`src/rtl/vga_text_console.sv`:
```
// Text-mode console writer: turns a host byte stream into video RAM writes,
// with cursor tracking, one-row scroll and full-screen clear.
module vga_text_console #(
    parameter int          COLS  = 80,
    parameter int          ROWS  = 25,
    parameter logic [7:0]  BLANK = 8'h20
) (
    input  logic        vclk,
    input  logic        rst,
    input  logic [7:0]  char_in,
    input  logic        char_valid,
    output logic        char_ready,
    output logic [11:0] addr,
    output logic [7:0]  dout,
    output logic        we,
    input  logic [7:0]  din,
    output logic [6:0]  cur_col,
    output logic [4:0]  cur_row
);

    // state  | meaning
    // IDLE   | waiting for a host byte (only state with char_ready high)
    // PUT    | act on the accepted byte: write printable cell or move cursor
    // SCR_RD | scroll: read cell idx+COLS
    // SCR_WR | scroll: write din back to cell idx
    // CLR    | write BLANK to cell idx, one cell per cycle
    typedef enum logic [2:0] {IDLE, PUT, SCR_RD, SCR_WR, CLR} state_t;

    localparam logic [11:0] COLS12    = 12'(COLS);
    localparam logic [11:0] LAST_CELL = 12'(COLS * ROWS - 1);
    localparam logic [11:0] SCR_CELLS = 12'((ROWS - 1) * COLS);
    localparam logic [6:0]  LAST_COL  = 7'(COLS - 1);
    localparam logic [4:0]  LAST_ROW  = 5'(ROWS - 1);

    state_t      state, state_nxt;
    logic [7:0]  byte_q;
    logic [11:0] idx, idx_nxt;
    logic [11:0] cnt, cnt_nxt;
    logic [6:0]  col_nxt;
    logic [4:0]  row_nxt;
    logic [11:0] addr_q;
    logic [7:0]  dout_q;
    logic        printable;
    logic        accept;
    logic        scroll;

    assign printable  = (byte_q >= 8'h20) && (byte_q != 8'h7F);
    assign char_ready = (state == IDLE) && !rst;
    assign accept     = char_valid && char_ready;

    always_ff @(posedge vclk) begin
        if (rst) begin
            state   <= CLR;
            idx     <= '0;
            cnt     <= LAST_CELL;
            cur_col <= '0;
            cur_row <= '0;
            addr_q  <= '0;
            dout_q  <= BLANK;
            byte_q  <= BLANK;
        end else begin
            state   <= state_nxt;
            idx     <= idx_nxt;
            cnt     <= cnt_nxt;
            cur_col <= col_nxt;
            cur_row <= row_nxt;
            addr_q  <= addr;
            dout_q  <= dout;
            if (accept)
                byte_q <= char_in;
        end
    end

    always_comb begin
        state_nxt = state;
        idx_nxt   = idx;
        cnt_nxt   = cnt;
        col_nxt   = cur_col;
        row_nxt   = cur_row;
        addr      = addr_q;
        dout      = dout_q;
        we        = 1'b0;
        scroll    = 1'b0;

        case (state)
            IDLE: begin
                if (accept)
                    state_nxt = PUT;
            end
            PUT: begin
                state_nxt = IDLE;
                if (printable) begin
                    addr = 12'(cur_row) * COLS12 + 12'(cur_col);
                    dout = byte_q;
                    we   = 1'b1;
                    if (cur_col == LAST_COL) begin
                        col_nxt = '0;
                        if (cur_row == LAST_ROW)
                            scroll = 1'b1;
                        else
                            row_nxt = cur_row + 5'd1;
                    end else begin
                        col_nxt = cur_col + 7'd1;
                    end
                end else begin
                    case (byte_q)
                        8'h0D: col_nxt = '0;
                        8'h0A: begin
                            if (cur_row == LAST_ROW)
                                scroll = 1'b1;
                            else
                                row_nxt = cur_row + 5'd1;
                        end
                        8'h08: begin
                            if (cur_col != 7'd0)
                                col_nxt = cur_col - 7'd1;
                        end
                        8'h0C: begin
                            col_nxt   = '0;
                            row_nxt   = '0;
                            idx_nxt   = '0;
                            cnt_nxt   = LAST_CELL;
                            state_nxt = CLR;
                        end
                        default: ;
                    endcase
                end
                if (scroll) begin
                    idx_nxt   = '0;
                    cnt_nxt   = SCR_CELLS - 12'd1;
                    state_nxt = SCR_RD;
                end
            end
            SCR_RD: begin
                addr      = idx + COLS12;
                state_nxt = SCR_WR;
            end
            SCR_WR: begin
                // din answers the address presented in the preceding SCR_RD cycle
                addr = idx;
                dout = din;
                we   = 1'b1;
                if (cnt == 12'd0) begin
                    idx_nxt   = SCR_CELLS;
                    cnt_nxt   = COLS12 - 12'd1;
                    state_nxt = CLR;
                end else begin
                    idx_nxt   = idx + 12'd1;
                    cnt_nxt   = cnt - 12'd1;
                    state_nxt = SCR_RD;
                end
            end
            CLR: begin
                addr = idx;
                dout = BLANK;
                we   = 1'b1;
                if (cnt == 12'd0) begin
                    state_nxt = IDLE;
                end else begin
                    idx_nxt = idx + 12'd1;
                    cnt_nxt = cnt - 12'd1;
                end
            end
            default: state_nxt = CLR;
        endcase

        // reset cancels the current cycle's write at once
        if (rst) begin
            addr = '0;
            dout = BLANK;
            we   = 1'b0;
        end
    end

endmodule

```
`config.mk`:
```
export PLATFORM = asap7
export DESIGN_NAME = vga_text_console
export DESIGN_NICKNAME = d
export VERILOG_FILES = /design/src/rtl/vga_text_console.sv
export SDC_FILE = /design/constraint.sdc
export NUM_CORES = 1
export LEC_CHECK = 0
export ABC_AREA = 1
export BUFFER_PORTS_ARGS = -buffer_cell BUFx2_ASAP7_75t_R
export CORE_ASPECT_RATIO = 1.25
export CORE_UTILIZATION = 43
export CORNER = TC
export CTS_CLUSTER_SIZE = 16
export DETAILED_ROUTE_END_ITERATION = 16
export PLACE_DENSITY = 0.65
export SLEW_MARGIN = 10
export SYNTH_ARGS = -nofsm -noshare
export SYNTH_HDL_FRONTEND = slang
export SYNTH_SLANG_ARGS = --single-unit
```
`constraint.sdc`:
```
# times in ps, capacitances in fF
create_clock -name vclk -period 355 [get_ports vclk]
set_input_delay 35.5 -clock vclk [delete_from_list [all_inputs] [get_ports vclk]]
set_output_delay 35.5 -clock vclk [all_outputs]
set_load 0.5 [all_outputs]
```
`asap7_excerpts/config.mk`:
```
# From asap7/config.mk (excerpt)
# A value set with ?= is a default, which the design's own settings replace.
export DONT_USE_CELLS          = *x1p*_ASAP7* *xp*_ASAP7*
export DONT_USE_CELLS          += SDF* ICG*
export MIN_ROUTING_LAYER       ?= M2
export MIN_CLK_ROUTING_LAYER   ?= M4
export MAX_ROUTING_LAYER       ?= M7
```
`asap7_excerpts/tech.lef`:
```
# From asap7/lef/asap7_tech_1x_201209.lef (excerpt)
LAYER M1
  TYPE ROUTING ;
  DIRECTION VERTICAL ;
  PITCH 0.036 ;
  WIDTH 0.018 ;
END M1
LAYER M2
  TYPE ROUTING ;
  DIRECTION HORIZONTAL ;
  WIDTH 0.018 ;
  PITCH 0.045 0.036 ;
END M2
LAYER M3
  TYPE ROUTING ;
  DIRECTION VERTICAL ;
  PITCH 0.036 ;
  WIDTH 0.018 ;
END M3
LAYER M4
  TYPE ROUTING ;
  DIRECTION HORIZONTAL ;
  PITCH 0.048 ;
  WIDTH 0.024 ;
END M4
LAYER M5
  TYPE ROUTING ;
  DIRECTION VERTICAL ;
  PITCH 0.048 ;
  WIDTH 0.024 ;
END M5
LAYER M6
  TYPE ROUTING ;
  DIRECTION HORIZONTAL ;
  PITCH 0.064 ;
  WIDTH 0.032 ;
END M6
LAYER M7
  TYPE ROUTING ;
  DIRECTION VERTICAL ;
  PITCH 0.064 ;
  WIDTH 0.032 ;
  TYPE ROUTING ;
  DIRECTION VERTICAL ;
END M7
# From asap7/lef/asap7sc7p5t_28_R_1x_220121a.lef (excerpt)
SITE asap7sc7p5t
  CLASS CORE ;
  SIZE 0.054 BY 0.270 ;
END asap7sc7p5t
```
`asap7_excerpts/setRC.tcl`:
```
# From asap7/setRC.tcl (excerpt)
# kohm/um and fF/um, for estimates until the routed wires are extracted.
set_layer_rc -layer M2 -resistance 4.62311E-02 -capacitance 1.84542E-01
set_layer_rc -layer M3 -resistance 3.63251E-02 -capacitance 1.53955E-01
set_layer_rc -layer M4 -resistance 2.03083E-02 -capacitance 1.89434E-01
set_layer_rc -layer M5 -resistance 1.93005E-02 -capacitance 1.71593E-01
set_layer_rc -layer M6 -resistance 1.18619E-02 -capacitance 1.76146E-01
set_layer_rc -layer M7 -resistance 1.25311E-02 -capacitance 1.47030E-01
set_wire_rc -signal -resistance 3.23151E-02 -capacitance 1.73323E-01
set_wire_rc -clock -resistance 5.13971E-02 -capacitance 1.44549E-01
```
`asap7_excerpts/cells.lib`:
```
/* An excerpt, not the whole library; the values are those that the flow read. Cells: for some kinds
   of gate, the type with the most total area after synthesis (run 1). Some cells of the worst setup
   path after layout (run 1) are included. Delay tables are given for some arcs of that path, cut to
   the rows and columns near its slews and loads. Where several tables fit an arc's edges, the
   slowest sets its delay; tables that set no delay on this path are left out. All files have the
   units and conditions of the first. Other cells, attributes and tables are omitted. */
/* asap7/lib/NLDM/asap7sc7p5t_OA_RVT_TT_nldm_211120.lib.gz */
library (asap7sc7p5t_OA_RVT_TT_nldm_211120) {
  delay_model : table_lookup;
  capacitive_load_unit (1,ff);
  leakage_power_unit : "1pW";
  time_unit : "1ps";
  voltage_unit : "1V";
  nom_temperature : 25;
  nom_voltage : 0.7;
  operating_conditions (PVT_0P7V_25C) {
    process : 1;
    temperature : 25;
    voltage : 0.7;
  }
  lu_table_template (delay_template_7x7_x1) {
    variable_1 : input_net_transition;
    variable_2 : total_output_net_capacitance;
  }
  cell (OA21x2_ASAP7_75t_R) {
    area : 0.10206;
    leakage_power () {
      value : 177.822;
    }
    pin (Y) {
      direction : output;
      function : "(A1 * B) + (A2 * B)";
      max_capacitance : 92.16;
    }
    pin (A1) {
      direction : input;
      capacitance : 0.554684;
      rise_capacitance : 0.547145;
      fall_capacitance : 0.554684;
    }
    pin (A2) {
      direction : input;
      capacitance : 0.584891;
      rise_capacitance : 0.583924;
      fall_capacitance : 0.584891;
    }
    pin (B) {
      direction : input;
      capacitance : 0.572654;
      rise_capacitance : 0.572654;
      fall_capacitance : 0.565111;
    }
  }
  cell (OA22x2_ASAP7_75t_R) {
    area : 0.1458;
    pin (Y) {
      direction : output;
      function : "(A1 * B1) + (A1 * B2) + (A2 * B1) + (A2 * B2)";
      max_capacitance : 92.16;
      timing () {
        related_pin : "A2";
        timing_sense : positive_unate;
        timing_type : combinational;
        when : "(!A1 * B1 * !B2)";
        cell_rise (delay_template_7x7_x1) {
          index_1 ("10, 20, 40");
          index_2 ("1.44, 2.88");
          values ( \
            "23.1449, 26.7919", \
            "26.2192, 29.8664", \
            "31.7902, 35.4955" \
          );
        }
      }
    }
    pin (A1) {
      direction : input;
      capacitance : 0.547235;
      rise_capacitance : 0.540577;
      fall_capacitance : 0.547235;
    }
    pin (A2) {
      direction : input;
      capacitance : 0.585863;
      rise_capacitance : 0.585863;
      fall_capacitance : 0.585277;
    }
    pin (B1) {
      direction : input;
      capacitance : 0.500152;
      rise_capacitance : 0.500072;
      fall_capacitance : 0.500152;
    }
    pin (B2) {
      direction : input;
      capacitance : 0.554659;
      rise_capacitance : 0.554659;
      fall_capacitance : 0.547861;
    }
  }
}
/* asap7/lib/NLDM/asap7sc7p5t_SEQ_RVT_TT_nldm_220123.lib */
library (asap7sc7p5t_SEQ_RVT_TT_nldm_220123) {
  lu_table_template (delay_template_7x7) {
    variable_1 : input_net_transition;
    variable_2 : total_output_net_capacitance;
  }
  cell (DFFHQNx1_ASAP7_75t_R) {
    area : 0.2916;
    leakage_power () {
      value : 229.737;
    }
    pin (QN) {
      direction : output;
      function : "IQN";
      max_capacitance : 46.08;
      timing () {
        related_pin : "CLK";
        timing_sense : non_unate;
        timing_type : rising_edge;
        cell_fall (delay_template_7x7) {
          index_1 ("10, 20, 40");
          index_2 ("1.44, 2.88, 5.76");
          values ( \
            "52.3665, 60.6831, 73.1098", \
            "55.6394, 63.9543, 76.3841", \
            "61.2689, 69.5821, 82.014" \
          );
        }
      }
    }
    pin (CLK) {
      direction : input;
      capacitance : 0.474736;
      rise_capacitance : 0.474467;
      fall_capacitance : 0.474736;
    }
    pin (D) {
      direction : input;
      capacitance : 0.558822;
      rise_capacitance : 0.558822;
      fall_capacitance : 0.555706;
    }
    ff (IQN,IQNN) {
      clocked_on : "CLK";
      next_state : "!D";
    }
  }
}
/* asap7/lib/NLDM/asap7sc7p5t_SIMPLE_RVT_TT_nldm_211120.lib.gz */
library (asap7sc7p5t_SIMPLE_RVT_TT_nldm_211120) {
  lu_table_template (delay_template_7x7_x1) {
    variable_1 : input_net_transition;
    variable_2 : total_output_net_capacitance;
  }
  cell (AND2x4_ASAP7_75t_R) {
    area : 0.1458;
    pin (Y) {
      direction : output;
      function : "(A * B)";
      max_capacitance : 184.32;
      timing () {
        related_pin : "B";
        timing_sense : positive_unate;
        timing_type : combinational;
        cell_rise (delay_template_7x7_x1) {
          index_1 ("10, 20, 40");
          index_2 ("2.88, 5.76");
          values ( \
            "20.1789, 23.7591", \
            "23.3771, 26.9482", \
            "28.2726, 31.9331" \
          );
        }
      }
    }
    pin (A) {
      direction : input;
      capacitance : 1.02282;
      rise_capacitance : 1.02282;
      fall_capacitance : 1.00014;
    }
    pin (B) {
      direction : input;
      capacitance : 0.986417;
      rise_capacitance : 0.98545;
      fall_capacitance : 0.986417;
    }
  }
  cell (FAx1_ASAP7_75t_R) {
    area : 0.20412;
    pin (CON) {
      direction : output;
      function : "(!A * !B) + (!A * !CI) + (!B * !CI)";
      max_capacitance : 46.08;
    }
    pin (SN) {
      direction : output;
      function : "(A * B * !CI) + (A * !B * CI) + (!A * B * CI) + (!A * !B * !CI)";
      max_capacitance : 46.08;
      timing () {
        related_pin : "CI";
        timing_sense : non_unate;
        timing_type : combinational;
        cell_fall (delay_template_7x7_x1) {
          index_1 ("10, 20");
          index_2 ("0.72, 1.44, 2.88");
          values ( \
            "38.0219, 51.8179, 79.0035", \
            "40.9192, 54.6979, 82.2491" \
          );
        }
      }
    }
    pin (A) {
      direction : input;
      capacitance : 1.82696;
      rise_capacitance : 1.82329;
      fall_capacitance : 1.82696;
    }
    pin (B) {
      direction : input;
      capacitance : 1.99671;
      rise_capacitance : 1.99586;
      fall_capacitance : 1.99671;
    }
    pin (CI) {
      direction : input;
      capacitance : 1.49446;
      rise_capacitance : 1.4923;
      fall_capacitance : 1.49446;
    }
  }
  cell (NAND2x1_ASAP7_75t_R) {
    area : 0.08748;
    leakage_power () {
      value : 91.2355;
    }
    pin (Y) {
      direction : output;
      function : "(!A) + (!B)";
      max_capacitance : 46.08;
    }
    pin (A) {
      direction : input;
      capacitance : 0.990183;
      rise_capacitance : 0.990183;
      fall_capacitance : 0.953971;
    }
    pin (B) {
      direction : input;
      capacitance : 0.990331;
      rise_capacitance : 0.988843;
      fall_capacitance : 0.990331;
    }
  }
  cell (NOR2x1_ASAP7_75t_R) {
    area : 0.08748;
    leakage_power () {
      value : 82.0628;
    }
    pin (Y) {
      direction : output;
      function : "(!A * !B)";
      max_capacitance : 46.08;
    }
    pin (A) {
      direction : input;
      capacitance : 1.00136;
      rise_capacitance : 0.963743;
      fall_capacitance : 1.00136;
    }
    pin (B) {
      direction : input;
      capacitance : 1.01718;
      rise_capacitance : 1.01718;
      fall_capacitance : 1.01471;
    }
  }
  cell (OR3x1_ASAP7_75t_R) {
    area : 0.08748;
    pin (Y) {
      direction : output;
      function : "(A) + (B) + (C)";
      max_capacitance : 46.08;
      timing () {
        related_pin : "B";
        timing_sense : positive_unate;
        timing_type : combinational;
        cell_fall (delay_template_7x7_x1) {
          index_1 ("40, 80");
          index_2 ("1.44, 2.88, 5.76");
          values ( \
            "39.0772, 45.0603, 55.3883", \
            "46.0072, 52.2006, 62.8343" \
          );
        }
      }
    }
    pin (A) {
      direction : input;
      capacitance : 0.591509;
      rise_capacitance : 0.591509;
      fall_capacitance : 0.589412;
    }
    pin (B) {
      direction : input;
      capacitance : 0.553062;
      rise_capacitance : 0.541743;
      fall_capacitance : 0.553062;
    }
    pin (C) {
      direction : input;
      capacitance : 0.553348;
      rise_capacitance : 0.540973;
      fall_capacitance : 0.553348;
    }
  }
}
```
# Cells and area after synthesis (run 1), for the excerpt's cell types
# synth_cell_usage
cell	count	total_area_um2
DFFHQNx1	67	19.537
NOR2x1	79	6.911
OA21x2	56	5.715
NAND2x1	63	5.511
FAx1	4	0.816
OR3x1	9	0.787
OA22x2	2	0.292
types not in the excerpt (28)	305	30.735
all cells	585	70.305

# Cell delays on the worst setup path of the routed design (run 1)
# With extracted wires. A load is pins plus wire; the timer also models wire resistance, so a delay can differ from the table's value at that load.
# layout_launch
path_kind	register to output
launch_clk_at_ps	63.0
# layout_path_arcs
cell	arc	edges	wire_delay_in_ps	input_slew_ps	output_load_fF	cell_delay_ps
DFFHQNx1	CLK -> QN	rise -> fall	0.0	23.9	1.69	58.1
XOR2x2	B -> Y	fall -> rise	0.1	27.0	1.80	40.7
AND2x4	B -> Y	rise -> rise	0.1	14.4	2.17	20.7
FAx1	CI -> SN	rise -> fall	0.1	10.3	1.30	49.0
OR3x1	B -> Y	fall -> fall	0.1	42.9	1.76	40.9
NOR2x1	B -> Y	fall -> rise	0.1	19.8	1.63	16.5
FAx1	CI -> CON	rise -> fall	0.1	20.8	1.25	22.3
FAx1	CON -> SN	fall -> rise	0.0	29.8	0.89	20.2
OA22x2	A2 -> Y	rise -> rise	0.1	39.2	0.75	29.8
OA21x2	B -> Y	rise -> rise	0.1	9.8	1.75	23.6
AOI21x1	A2 -> Y	rise -> fall	0.2	13.6	0.74	9.8
BUFx3	A -> Y	fall -> fall	0.1	32.9	0.67	24.8
# layout_capture
t_arrival_ps	420.4
required_time_ps	319.5
path_slack_ps	-100.9

==> key figures, run 1 <==
Outcome
  – Status: complete, but fails checks
  – Failing checks: negative setup slack

Timing
  – FMAX: 2190 MHz
  – Setup TNS: -573 ps
  – Final setup fails: 21
  – Slew @ Worst Pin: 159 ps
  – Tcrit/Tclk final: 1.28
  – Setup repair after global routing missed its margin: true
  – Fin crit period: 456 ps
  – Worst Clk Skew: 4.34 ps
  – Worst slew margin: 0.504
  – Worst Setup Slack, final: -101 ps
  – Max Slew Vio Count: 0
  – Final Hold Vio Count: 0

Floorplanning
  – Chip height: 16.3 µm
  – Rows: 52
  – Overall die area: 219 µm²
  – Die extent in x: 13.4 µm
  – Core area: 160 µm²
  – I/O pin total: 53
  – Starting density of the core: 0.439

Route
  – Number of DRC markers in iteration 0: 92
  – Vias/cell: 6.50
  – M2 wire length: 530 µm
  – ANT nets after route: 0
  – DRC Markers: 0
  – M3 WL: 785 µm
  – WL M4: 86 µm
  – WL/cell: 1.75 µm
  – Final WL: 1.44 mm
  – Length of the first detailed-routing pass in iterations: 4
  – Vias: 5,352

Placed design
  – DP Cell Count: 755
  – IO Port Bufs: 52
  – DPL Wire Length: 1.07 mm
  – Placement Cell Area: 78.1 µm²
  – Final GP Congestion: 0.542

Synth
  – Post-synth cell types: 35
  – Syn Area/Cell: 0.120 µm²
  – Seq/Total Area, Yosys: 0.278
  – Cell count after synthesis: 585
  – Yosys warnings: 1
  – Syn nets: 608
  – Synthesized flop and latch total: 67
  – Synth Cell Area: 70.3 µm²

Critical path
  – Setup crit end kind: output port
  – Worst flop-to-flop path endpoint: addr_q[10]
  – Crit path max fanout: 2
  – CP required: 320 ps
  – WS Path Type: flip-flop to output port
  – CP Launch Type: flip-flop
  – Worst Reg-to-Reg Cells: 10
  – Flop2flop setup slack: -12 ps
  – CP Data Arrival Time: 420 ps
  – Reg-to-Reg Start: cur_row[1]

Cells and area
  – Layout cell share with drive strength beyond 1: 0.429
  – Fillcell total: 822
  – Footprint of the multi-input gates: 46.1 µm²
  – Layout Cells excl Fill: 824
  – Layout area overhead: 23.9%
  – Layout Utilization: 0.544
  – # diodes: 0
  – Final #Nets: 738
  – Reg area: 19.6 µm²
  – Final instance area: 87.1 µm²

Clock network
  – Root buf cell: BUFx4
  – H-tree depth: 3
  – Clock latency on the worst-skew pair: 64 ps
  – Clk sink count: 67
  – Clock Tree Buf Depth: 2
  – Clk slew on worst S/H paths: 25 ps
  – TritonCTS clock tree: built
  – TritonCTS Buffers: 9

Min path
  – Worst hold path stage count: 3
  – Hold endpoint: byte_q[2]
  – HP Class: input pin to flip-flop
  – Hold path startpoint: char_in[2]

Power
  – Overall Power: 0.000461 W
  – Pwr Density: 5300 mW/mm²
  – Max VDD drop: 0.00245 V
  – Static Leak: 99.2 nW

Global routing
  – Largest net degree at the start of global routing: 51
  – Total routing usage reported by global routing: 0.0824
  – Vias in the first global route: 5,124
  – Remaining global-route overflow: 0
  – First-pass GRT wire length: 2.34 mm

Run
  – Max Cap Violations: 0
Yosys cell counts:
master | instances | share of area
NOR2x1 | 79 | 0.098
DFFHQNx1 | 67 | 0.28
NAND2x1 | 63 | 0.078
INVx1 | 62 | 0.039
OA21x2 | 56 | 0.081
AOI21x1 | 41 | 0.068
OAI21x1 | 25 | 0.041
AO21x1 | 24 | 0.030
XOR2x2 | 22 | 0.050
BUFx2 | 20 | 0.021
AND2x2 | 17 | 0.021
AND3x1 | 15 | 0.019
AO32x1 | 13 | 0.022
NAND3x1 | 11 | 0.025
OR3x1 | 9 | 0.011
AOI211x1 | 7 | 0.017
INVx2 | 7 | 0.0058
BUFx6f | 5 | 0.010
NOR3x1 | 5 | 0.011
OA211x2 | 5 | 0.0083
OR4x1 | 5 | 0.0073
FAx1 | 4 | 0.012
AND4x1 | 3 | 0.0044
NOR2x2 | 3 | 0.0062
OR2x2 | 3 | 0.0037
BUFx12f | 2 | 0.0075
NAND2x2 | 2 | 0.0041
OA22x2 | 2 | 0.0041
XNOR2x2 | 2 | 0.0046
AND5x1 | 1 | 0.0017
AO22x1 | 1 | 0.0019
AOI22x1 | 1 | 0.0021
BUFx3 | 1 | 0.0012
MAJx2 | 1 | 0.0019
OAI22x1 | 1 | 0.0021
critical path, cell delays in order (launching register included):
cell	delay (ps)
DFFHQNx1	58
XOR2x2	41
AND2x4	21
FAx1	49
OR3x1	41
NOR2x1	17
FAx1	42
OA22x2	30
OA21x2	24
AOI21x1	10
BUFx3	25
routing by layer:
layer / share of wire / vias up / GRT usage
M1: - / 2193 / -
M2: 0.37 / 2891 / 0.177
M3: 0.54 / 218 / 0.181
M4: 0.060 / 50 / 0.0156
M5: 0.028 / 0 / 0.0235
M6: 0 / 0 / 0
M7: 0 / - / 0
per-stage QoR:
step / hold slack (ps) / setup WS, ps
after CTS: 7.49 / -106
final: 8.66 / -101
after detailed placement: 62.6 / -43.8
after global placement: 62.3 / -37.0
after global routing: 4.14 / -119
after floorplan: 46.3 / -19.7
report_power, final:
| group | total (W) | switching, W | internal [W] |
|---|---|---|---|
| sequential | 0.000227 | 0.00000255 | 0.000225 |
| clock | 0.000207 | 0.0000894 | 0.000118 |
| combinational | 0.0000268 | 0.0000141 | 0.0000126 |
kinds of logic (layout without fill, tap and decap cells):
kind of cell               after synthesis  count (layout)  synth area share
adders and majority gates                5               5            0.0135
xor gates and xnor gates                24              24            0.0547
DFF                                     67              67             0.278
AOI/OAI and AO/OA                      176             176             0.278
buffers and inverters                   97             231            0.0842
and+or+nand+nor                        216             217             0.292
what timing repair did:
action	4_1_cts	5_1_grt
resized for setup	49	13
hold endpoints to repair	8	0
endpoints found under the setup margin	22	42
hold buffers	8	0
gates cloned	0	1
setup buffers	22	23
pin swaps	34	23
placed cells by master (no fill, tap or decap), types with 2 or more instances in the layout:
cell      instances
AND2x2           15
NAND3x1          11
AND4x1            3
OR4x1             5
INVx1            53
FAx1              4
BUFx3            98
INVx3             4
NAND2x2           3
OR2x2             3
AND2x4            2
OA22x2            2
NAND2x1          62
AND3x4            2
XOR2x2           22
OAI21x1          25
OR3x1             9
BUFx2            39
NOR2x1           67
INVx2            16
AO32x1           13
DFFHQNx1         66
AOI211x1          7
AO21x1           24
BUFx6f            8
BUFx4             9
NOR3x1            5
AOI21x1          41
XNOR2x2           2
BUFx24            2
OA21x2           56
AND3x1           12
OA211x2           5
NOR2x2           16
worst max path at each step:
stage	from	endpoint	slack, ps	cells past startpoint
global placement	cur_row[2]	addr[10]	-37	10
floorplan	cur_row[1]	addr[10]	-20	10
detailed placement	cur_row[2]	addr[10]	-44	10
global route	cur_row[2]	addr[10]	-119	10
CTS	cur_row[1]	addr[10]	-106	10
finish	cur_row[1]	addr[10]	-101	10
registers in the layout, summed over array words and instances (netlist names):
signal   count
addr_q      12
cnt         12
idx         12
byte_q       8
dout_q       8
cur_col      7
cur_row      5
state        3
cell type report:
| cell class | instances | area share |
|---|---|---|
| Tap cell | 104 | 0.0348 |
| Timing Repair Buffer | 146 | 0.147 |
| Clock buffer | 12 | 0.0229 |
| Inverter | 69 | 0.0373 |
| Clock inverter | 4 | 0.00335 |
| Sequential cell | 67 | 0.225 |
| Multi-Input combinational cell | 422 | 0.530 |
Power figures use the tool's default switching activity.
==> run 2: changes to the inputs <==
==> constraint.sdc (replaced) <==
# times in ps, capacitances in fF
create_clock -name vclk -period 355 [get_ports vclk]
set_input_delay 53.25 -clock vclk [delete_from_list [all_inputs] [get_ports vclk]]
set_output_delay 53.25 -clock vclk [all_outputs]
set_load 0.5 [all_outputs]
==> key figures, run 2 (synthesis gave the netlist of run 1 again) <==
Outcome
  – Status: complete, but fails checks
  – Failing checks: negative setup slack

Critical path
  – Crit path max fanout: 2 (unchanged)
  – CP Data Arrival Time: 416 ps (-5 ps)
  – Reg-to-Reg Start: cur_row[1]
  – Flop2flop setup slack: -3 ps (+9 ps)
  – Cell Chain, Critical Path: XOR2x2 > AND2x4 > FAx1 > OR3x1 > NOR2x1 > FAx1 > OA22x2 > OA21x2 > AOI21x1 > BUFx3
  – Slowest-stage cell, CP: DFFHQNx1
  – CP Launch Type: flip-flop
  – CP required: 302 ps (-18 ps)
  – Cell mode on critical path: FAx1
  – WS Path Type: flip-flop to output port
  – Worst flop-to-flop path endpoint: addr_q[10]
  – Setup crit end kind: output port
  – Worst stage delay on the critical path: 57 ps (about the same)
  – Worst Reg-to-Reg Cells: 10 (unchanged)

Clock network
  – Root buf cell: BUFx4
  – Clk slew on worst S/H paths: 22 ps (-3 ps)
  – TritonCTS clock tree: built
  – CTS Hold Bufs: 0 (-8)
  – Clock latency on the worst-skew pair: 63 ps (about the same)
  – H-tree depth: 3 (unchanged)
  – TritonCTS Buffers: 9 (unchanged)
  – Clk sink count: 67 (unchanged)
  – Clock Tree Buf Depth: 2 (unchanged)

Global routing
  – Largest net degree at the start of global routing: 51 (unchanged)
  – First-pass GRT wire length: 2.30 mm (-1.8%)
  – Total routing usage reported by global routing: 0.0815 (-0.000939)
  – Vias in the first global route: 5,110 (-0.27%)
  – Remaining global-route overflow: 0 (unchanged)

Power
  – Overall Power: 0.000419 W (-9.1%)
  – Pwr Density: 4960 mW/mm² (-6.4%)
  – Max VDD drop: 0.00155 V (-37%)
  – Static Leak: 94.4 nW (-4.8%)

Floorplanning
  – I/O pin total: 53 (unchanged)
  – Chip height: 16.3 µm (unchanged)
  – Starting density of the core: 0.439 (unchanged)
  – Die extent in x: 13.4 µm (unchanged)
  – Rows: 52 (unchanged)
  – Overall die area: 219 µm² (unchanged)
  – Core area: 160 µm² (unchanged)

Timing
  – FMAX: 2130 MHz (-2.8%)
  – Slew @ Worst Pin: 125 ps (-34.2 ps)
  – Worst hold slack: 11.6 ps (+2.91 ps)
  – Final setup fails: 25 (+19%)
  – Worst Setup Slack, final: -114 ps (-13.0 ps)
  – Worst Clk Skew: 4.12 ps (-0.224 ps)
  – Setup repair after global routing missed its margin: true
  – Fin crit period: 469 ps (+13.0 ps)
  – Tcrit/Tclk final: 1.32 (+0.0366)
  – Max Slew Vio Count: 0 (unchanged)
  – Final Hold Vio Count: 0 (unchanged)
  – Worst slew margin: 0.611 (+0.107)

Min path
  – HP Class: input pin to flip-flop
  – Hold path startpoint: char_in[1]
  – Worst hold path stage count: 2 (-1)
  – Hold endpoint: byte_q[1]

Route
  – Number of DRC markers in iteration 0: 83 (-9.8%)
  – Vias/cell: 6.60 (+1.6%)
  – WL/cell: 1.77 µm (+0.91%)
  – ANT nets after route: 0 (unchanged)
  – DRC Markers: 0 (unchanged)
  – Final WL: 1.41 mm (-2.1%)
  – Vias: 5,273 (-1.5%)
  – Length of the first detailed-routing pass in iterations: 4 (unchanged)

Cells and area
  – Final instance area: 84.5 µm² (-3.0%)
  – Layout area overhead: 20.2%
  – Final #Nets: 714 (-3.3%)
  – # diodes: 0 (unchanged)
  – Biggest regs: addr_q x12, cnt x12, idx x12
  – Commonest non-fill, non-tap cell in the layout: BUFx3
  – Layout Utilization: 0.528 (-0.0162)
  – Most frequent cells in the layout: BUFx3, NOR2x1, DFFHQNx1
  – Layout cell share with drive strength beyond 1: 0.403 (-0.0263)

Run
  – Max Cap Violations: 0 (unchanged)

Placed design
  – Final GP Congestion: 0.535 (-1.3%)
  – IO Port Bufs: 52 (unchanged)
  – Placement Cell Area: 79.2 µm² (+1.4%)
  – DPL Wire Length: 1.09 mm (+1.2%)
## run 2: cell count changes in the layout (fill, tap and decap cells not counted), sizes merged
cell / change
BUF: -20
NOR2: -1
INV: -4
## run 2: worst max path at each step
stage / start / end / slack [ps] / cells after the start
after floorplan: cur_row[1] / addr[10] / -36 / 10
after CTS: cur_row[1] / addr[10] / -117 / 10
after global routing: cur_row[1] / addr[10] / -131 / 10
final: cur_row[1] / addr[10] / -114 / 10
after detailed placement: cur_row[3] / addr[10] / -48 / 10
after global placement: cur_row[3] / addr[10] / -44 / 10
## run 2: worst max-delay path, delay by kind of cell, from the launching register on
family          cells  cell delay (ps)
simple gates        3               79
buf+inv             1               23
fa+ha+maj           2               90
xor+xnor            1               41
compound gates      3               64
flops               1               57
## run 2: power by group
| part | switching [W] | internal, W | total, W |
|---|---|---|---|
| clock network | 0.0000791 | 0.0000870 | 0.000166 |
| registers | 0.00000255 | 0.000225 | 0.000228 |
| logic | 0.0000136 | 0.0000117 | 0.0000254 |
## run 2: per-stage QoR
stage	instances	setup WS (ps)	setup TNS (ps)
after floorplan	585	-36.3	-52.2
after global placement	764	-43.9	-63.6
after detailed placement	764	-48.0	-76.7
after CTS	792	-117	-922
after global routing	799	-131	-1280
final	799	-114	-809
## run 2: repair_timing
action,4_1_cts,5_1_grt
gates resized for setup,44,8
pin swaps,22,14
endpoints found under the hold margin,0,0
cloned,0,0
setup endpoints to repair,22,22
setup buffers,13,8
## run 2: layout make-up
class	instances	area (µm²)
Fill cell	899	75.5
Multi-Input combinational cell	421	45.9
Sequential cell	67	19.6
Timing Repair Buffer	123	11.0
Inverter	69	3.24
Tap cell	104	3.03
Clock buffer	15	1.75
## run 2: metal layers
layer / wire length (µm) / track usage / vias to the layer above
M4: 83 / 0.0148 / 55
M7: 0 / 0 / -
M1: - / - / 2143
M3: 761 / 0.180 / 206
M5: 46 / 0.0240 / 0
M2: 521 / 0.173 / 2869
M6: 0 / 0 / 0
==> run 3: changes to the inputs <==
--- a/config.mk
+++ b/config.mk
@@ -5,13 +5,13 @@
 export SDC_FILE = /design/constraint.sdc
 export NUM_CORES = 1
 export LEC_CHECK = 0
-export ABC_AREA = 1
 export BUFFER_PORTS_ARGS = -buffer_cell BUFx2_ASAP7_75t_R
 export CORE_ASPECT_RATIO = 1.25
 export CORE_UTILIZATION = 43
 export CORNER = TC
 export CTS_CLUSTER_SIZE = 16
 export DETAILED_ROUTE_END_ITERATION = 16
+export HOLD_SLACK_MARGIN = 5.0
 export PLACE_DENSITY = 0.65
 export SLEW_MARGIN = 10
 export SYNTH_ARGS = -nofsm -noshare
==> key figures, run 3 <==
Outcome
  – Status: complete, but fails checks
  – Failing checks: negative setup slack

Synth
  – Syn Area/Cell: 0.122 µm² (+1.4%)
  – Most common cell in the synthesized netlist: DFFHQNx1
  – Most used DFF post-synth: DFFHQNx1
  – Top cells by count, synth: DFFHQNx1, INVx1, NOR2x1
  – Post-synth ARST share: 0 (unchanged)
  – Synthesized flop and latch total: 67 (unchanged)
  – Syn nets: 575 (-5.4%)
  – Post-synth cell types: 42 (+20%)
  – Synth Cell Area: 67.3 µm² (-4.3%)
  – Cell count after synthesis: 552 (-5.6%)
  – Synth top area share: 0.290 (+0.0125)
  – Largest area contributor in the netlist: DFFHQNx1
  – Seq/Total Area, Yosys: 0.290 (+0.0125)
  – Cells taking the most area after synthesis: DFFHQNx1, NOR2x1, AO21x1, AOI21x1, OA21x2
  – Yosys warnings: 1 (unchanged)

Placed design
  – Final GP Congestion: 0.541 (+1.0%)
  – Placement Setup Slack: -40.8 ps (+7.12 ps)
  – IO Port Bufs: 52 (unchanged)
  – DP Cell Count: 729 (-4.6%)
  – DPL Wire Length: 1.09 mm (+0.41%)

Critical path
  – Slowest-stage cell, CP: DFFHQNx1
  – Cell Chain, Critical Path: XOR2x2 > FAx1 > XOR2x2 > XNOR2x2 > NOR2x1 > FAx1 > OA222x2 > AOI21x1 > BUFx3
  – Crit path max fanout: 5 (+3)
  – Worst stage delay on the critical path: 71 ps (+14 ps)
  – CP Data Arrival Time: 409 ps (-7 ps)
  – Setup crit end kind: output port
  – CP Launch Type: flip-flop
  – WS Path Type: flip-flop to output port
  – CP required: 302 ps (about the same)

Clock network
  – Clk slew on worst S/H paths: 22 ps (about the same)
  – H-tree depth: 3 (unchanged)
  – TritonCTS Buffers: 9 (unchanged)
  – TritonCTS clock tree: built
  – CTS Hold Bufs: 0 (unchanged)
  – Clock latency on the worst-skew pair: 63 ps (about the same)
  – Root buf cell: BUFx4
  – Clock Tree Buf Depth: 2 (unchanged)
  – Clk sink count: 67 (unchanged)

Floorplanning
  – Chip height: 16.0 µm (-1.9%)
  – I/O pin total: 53 (unchanged)
  – Die extent in x: 13.2 µm (-1.8%)
  – Starting density of the core: 0.439 (about the same)
  – Rows: 51 (-1.9%)
  – Overall die area: 211 µm² (-3.7%)
  – Core area: 153 µm² (-4.2%)

Timing
  – Setup repair after global routing missed its margin: true
  – Final setup fails: 21 (-16%)
  – Final Hold Vio Count: 0 (unchanged)
  – Worst hold slack: 11.1 ps (-0.503 ps)
  – Worst Clk Skew: 4.13 ps (+0.0137 ps)
  – Worst slew margin: 0.552 (-0.0588)
  – Setup TNS: -1182 ps (-374 ps)
  – Slew @ Worst Pin: 143 ps (+18.8 ps)
  – Worst Setup Slack, final: -107 ps (+7.01 ps)
  – Max Slew Vio Count: 0 (unchanged)
  – FMAX: 2170 MHz (+1.5%)
  – Tcrit/Tclk final: 1.30 (-0.0198)
  – Fin crit period: 462 ps (-7.01 ps)

Route
  – Vias: 5,591 (+6.0%)
  – M2 wire length: 553 µm (+6.1%)
  – M3 WL: 820 µm (+7.8%)
  – Vias/cell: 7.15 (+8.3%)
  – WL/cell: 1.95 µm (+10%)
  – ANT nets after route: 0 (unchanged)
  – DRC Markers: 0 (unchanged)
  – WL M4: 99 µm (+19%)
  – Length of the first detailed-routing pass in iterations: 3 (-1)
  – Final WL: 1.53 mm (+8.1%)
  – Number of DRC markers in iteration 0: 123 (+48%)

Cells and area
  – Biggest regs: addr_q x12, cnt x12, idx x12
  – Commonest non-fill, non-tap cell in the layout: BUFx3
  – Most frequent cells in the layout: BUFx3, DFFHQNx1, INVx1
  – Footprint of the multi-input gates: 41.9 µm² (-8.8%)
  – Layout cell share with drive strength beyond 1: 0.446 (+0.0427)
  – # diodes: 0 (unchanged)
  – Reg area: 19.5 µm² (about the same)
  – Fillcell total: 789 (-12%)
  – Final #Nets: 698 (-2.2%)
  – Layout Cells excl Fill: 782 (-2.1%)
  – Layout area overhead: 22.5%

Global routing
  – Total routing usage reported by global routing: 0.0875 (+0.00602)
  – Vias in the first global route: 5,251 (+2.8%)
  – Largest net degree at the start of global routing: 61 (+20%)
  – Remaining global-route overflow: 0 (unchanged)
  – First-pass GRT wire length: 2.42 mm (+5.3%)

Run
  – Max Cap Violations: 0 (unchanged)

Power
  – Pwr Density: 4840 mW/mm² (-2.4%)
  – Static Leak: 96.4 nW (+2.2%)
  – Max VDD drop: 0.00265 V (+71%)

Min path
  – HP Class: input pin to flip-flop
run 3: cell count changes after synthesis, moves of 15 or more:
cell / change
XOR2x2: -17
OR2x2: +16
NAND2x1: -36
BUFx2: +15
AOI21x1: -15
NOR2x1: -39
OA21x2: -28
run 3: worst paths after layout:
| check | slack, ps | endpoint | cells past startpoint | from |
|---|---|---|---|---|
| worst max-delay path | -107 | addr[10] | 9 | cur_row[2] |
| worst min-delay path | 11 | byte_q[5] | 2 | char_in[5] |
| worst max register to register | 1 | addr_q[10] | 9 | cur_row[2] |
| worst min register to register | 55 | cnt[11] | 1 | cnt[11] |
run 3: critical path, delay by kind of cell (launching register included):
kind,cells,cell delay (ps)
compound gates,2,54
xor+xnor,3,120
flops,1,71
buf+inv,1,24
simple gates,1,15
fa+ha+maj,2,60
run 3: through the flow:
step	total power, W	utilization	cell area [µm²]
after CTS	0.000400	0.529	81.0
after floorplan	0.000251	-	67.3
after global routing	0.000408	0.538	82.4
after detailed placement	0.000256	0.499	76.4
final	0.000399	0.538	82.4
after global placement	0.000256	0.499	76.4
run 3: layout make-up:
type	count	area share
clock buffers	15	0.0180
well taps	102	0.0361
multi-input cells	383	0.508
clock inverters	1	0.000884
inverters	56	0.0302
flip-flops and latches	67	0.237
repair buffers	158	0.170
run 3: kinds of logic after synthesis:
| kind of cell | after synthesis | share of synthesized area |
|---|---|---|
| and+or+nand+nor | 187 | 0.262 |
| buffers and inverters | 105 | 0.0977 |
| AOI/OAI and AO/OA | 175 | 0.305 |
| adders and majority gates | 5 | 0.0141 |
| xor gates and xnor gates | 13 | 0.0310 |
| DFF | 67 | 0.290 |
run 3: per-layer routing:
layer | track usage | part of all wire
M7 | 0 | 0
M6 | 0 | 0
M5 | 0.0329 | 0.035
M4 | 0.0166 | 0.065
M3 | 0.191 | 0.54
M2 | 0.183 | 0.36
run 3: report_power, final:
| group | total [W] | internal [W] | switching [W] |
|---|---|---|---|
| registers | 0.000226 | 0.000224 | 0.00000211 |
| clock network | 0.000151 | 0.0000701 | 0.0000808 |
| logic | 0.0000217 | 0.00000961 | 0.0000120 |
| total | 0.000399 | 0.000304 | 0.0000950 |
run 3: timing repair:
| action | 4_1_cts | 5_1_grt |
|---|---|---|
| endpoints found under the setup margin | 22 | 41 |
| pin swaps | 48 | 22 |
| hold endpoints to repair | 0 | 0 |
| setup buffers | 20 | 14 |
| gates cloned | 3 | 2 |
| resized for setup | 40 | 3 |
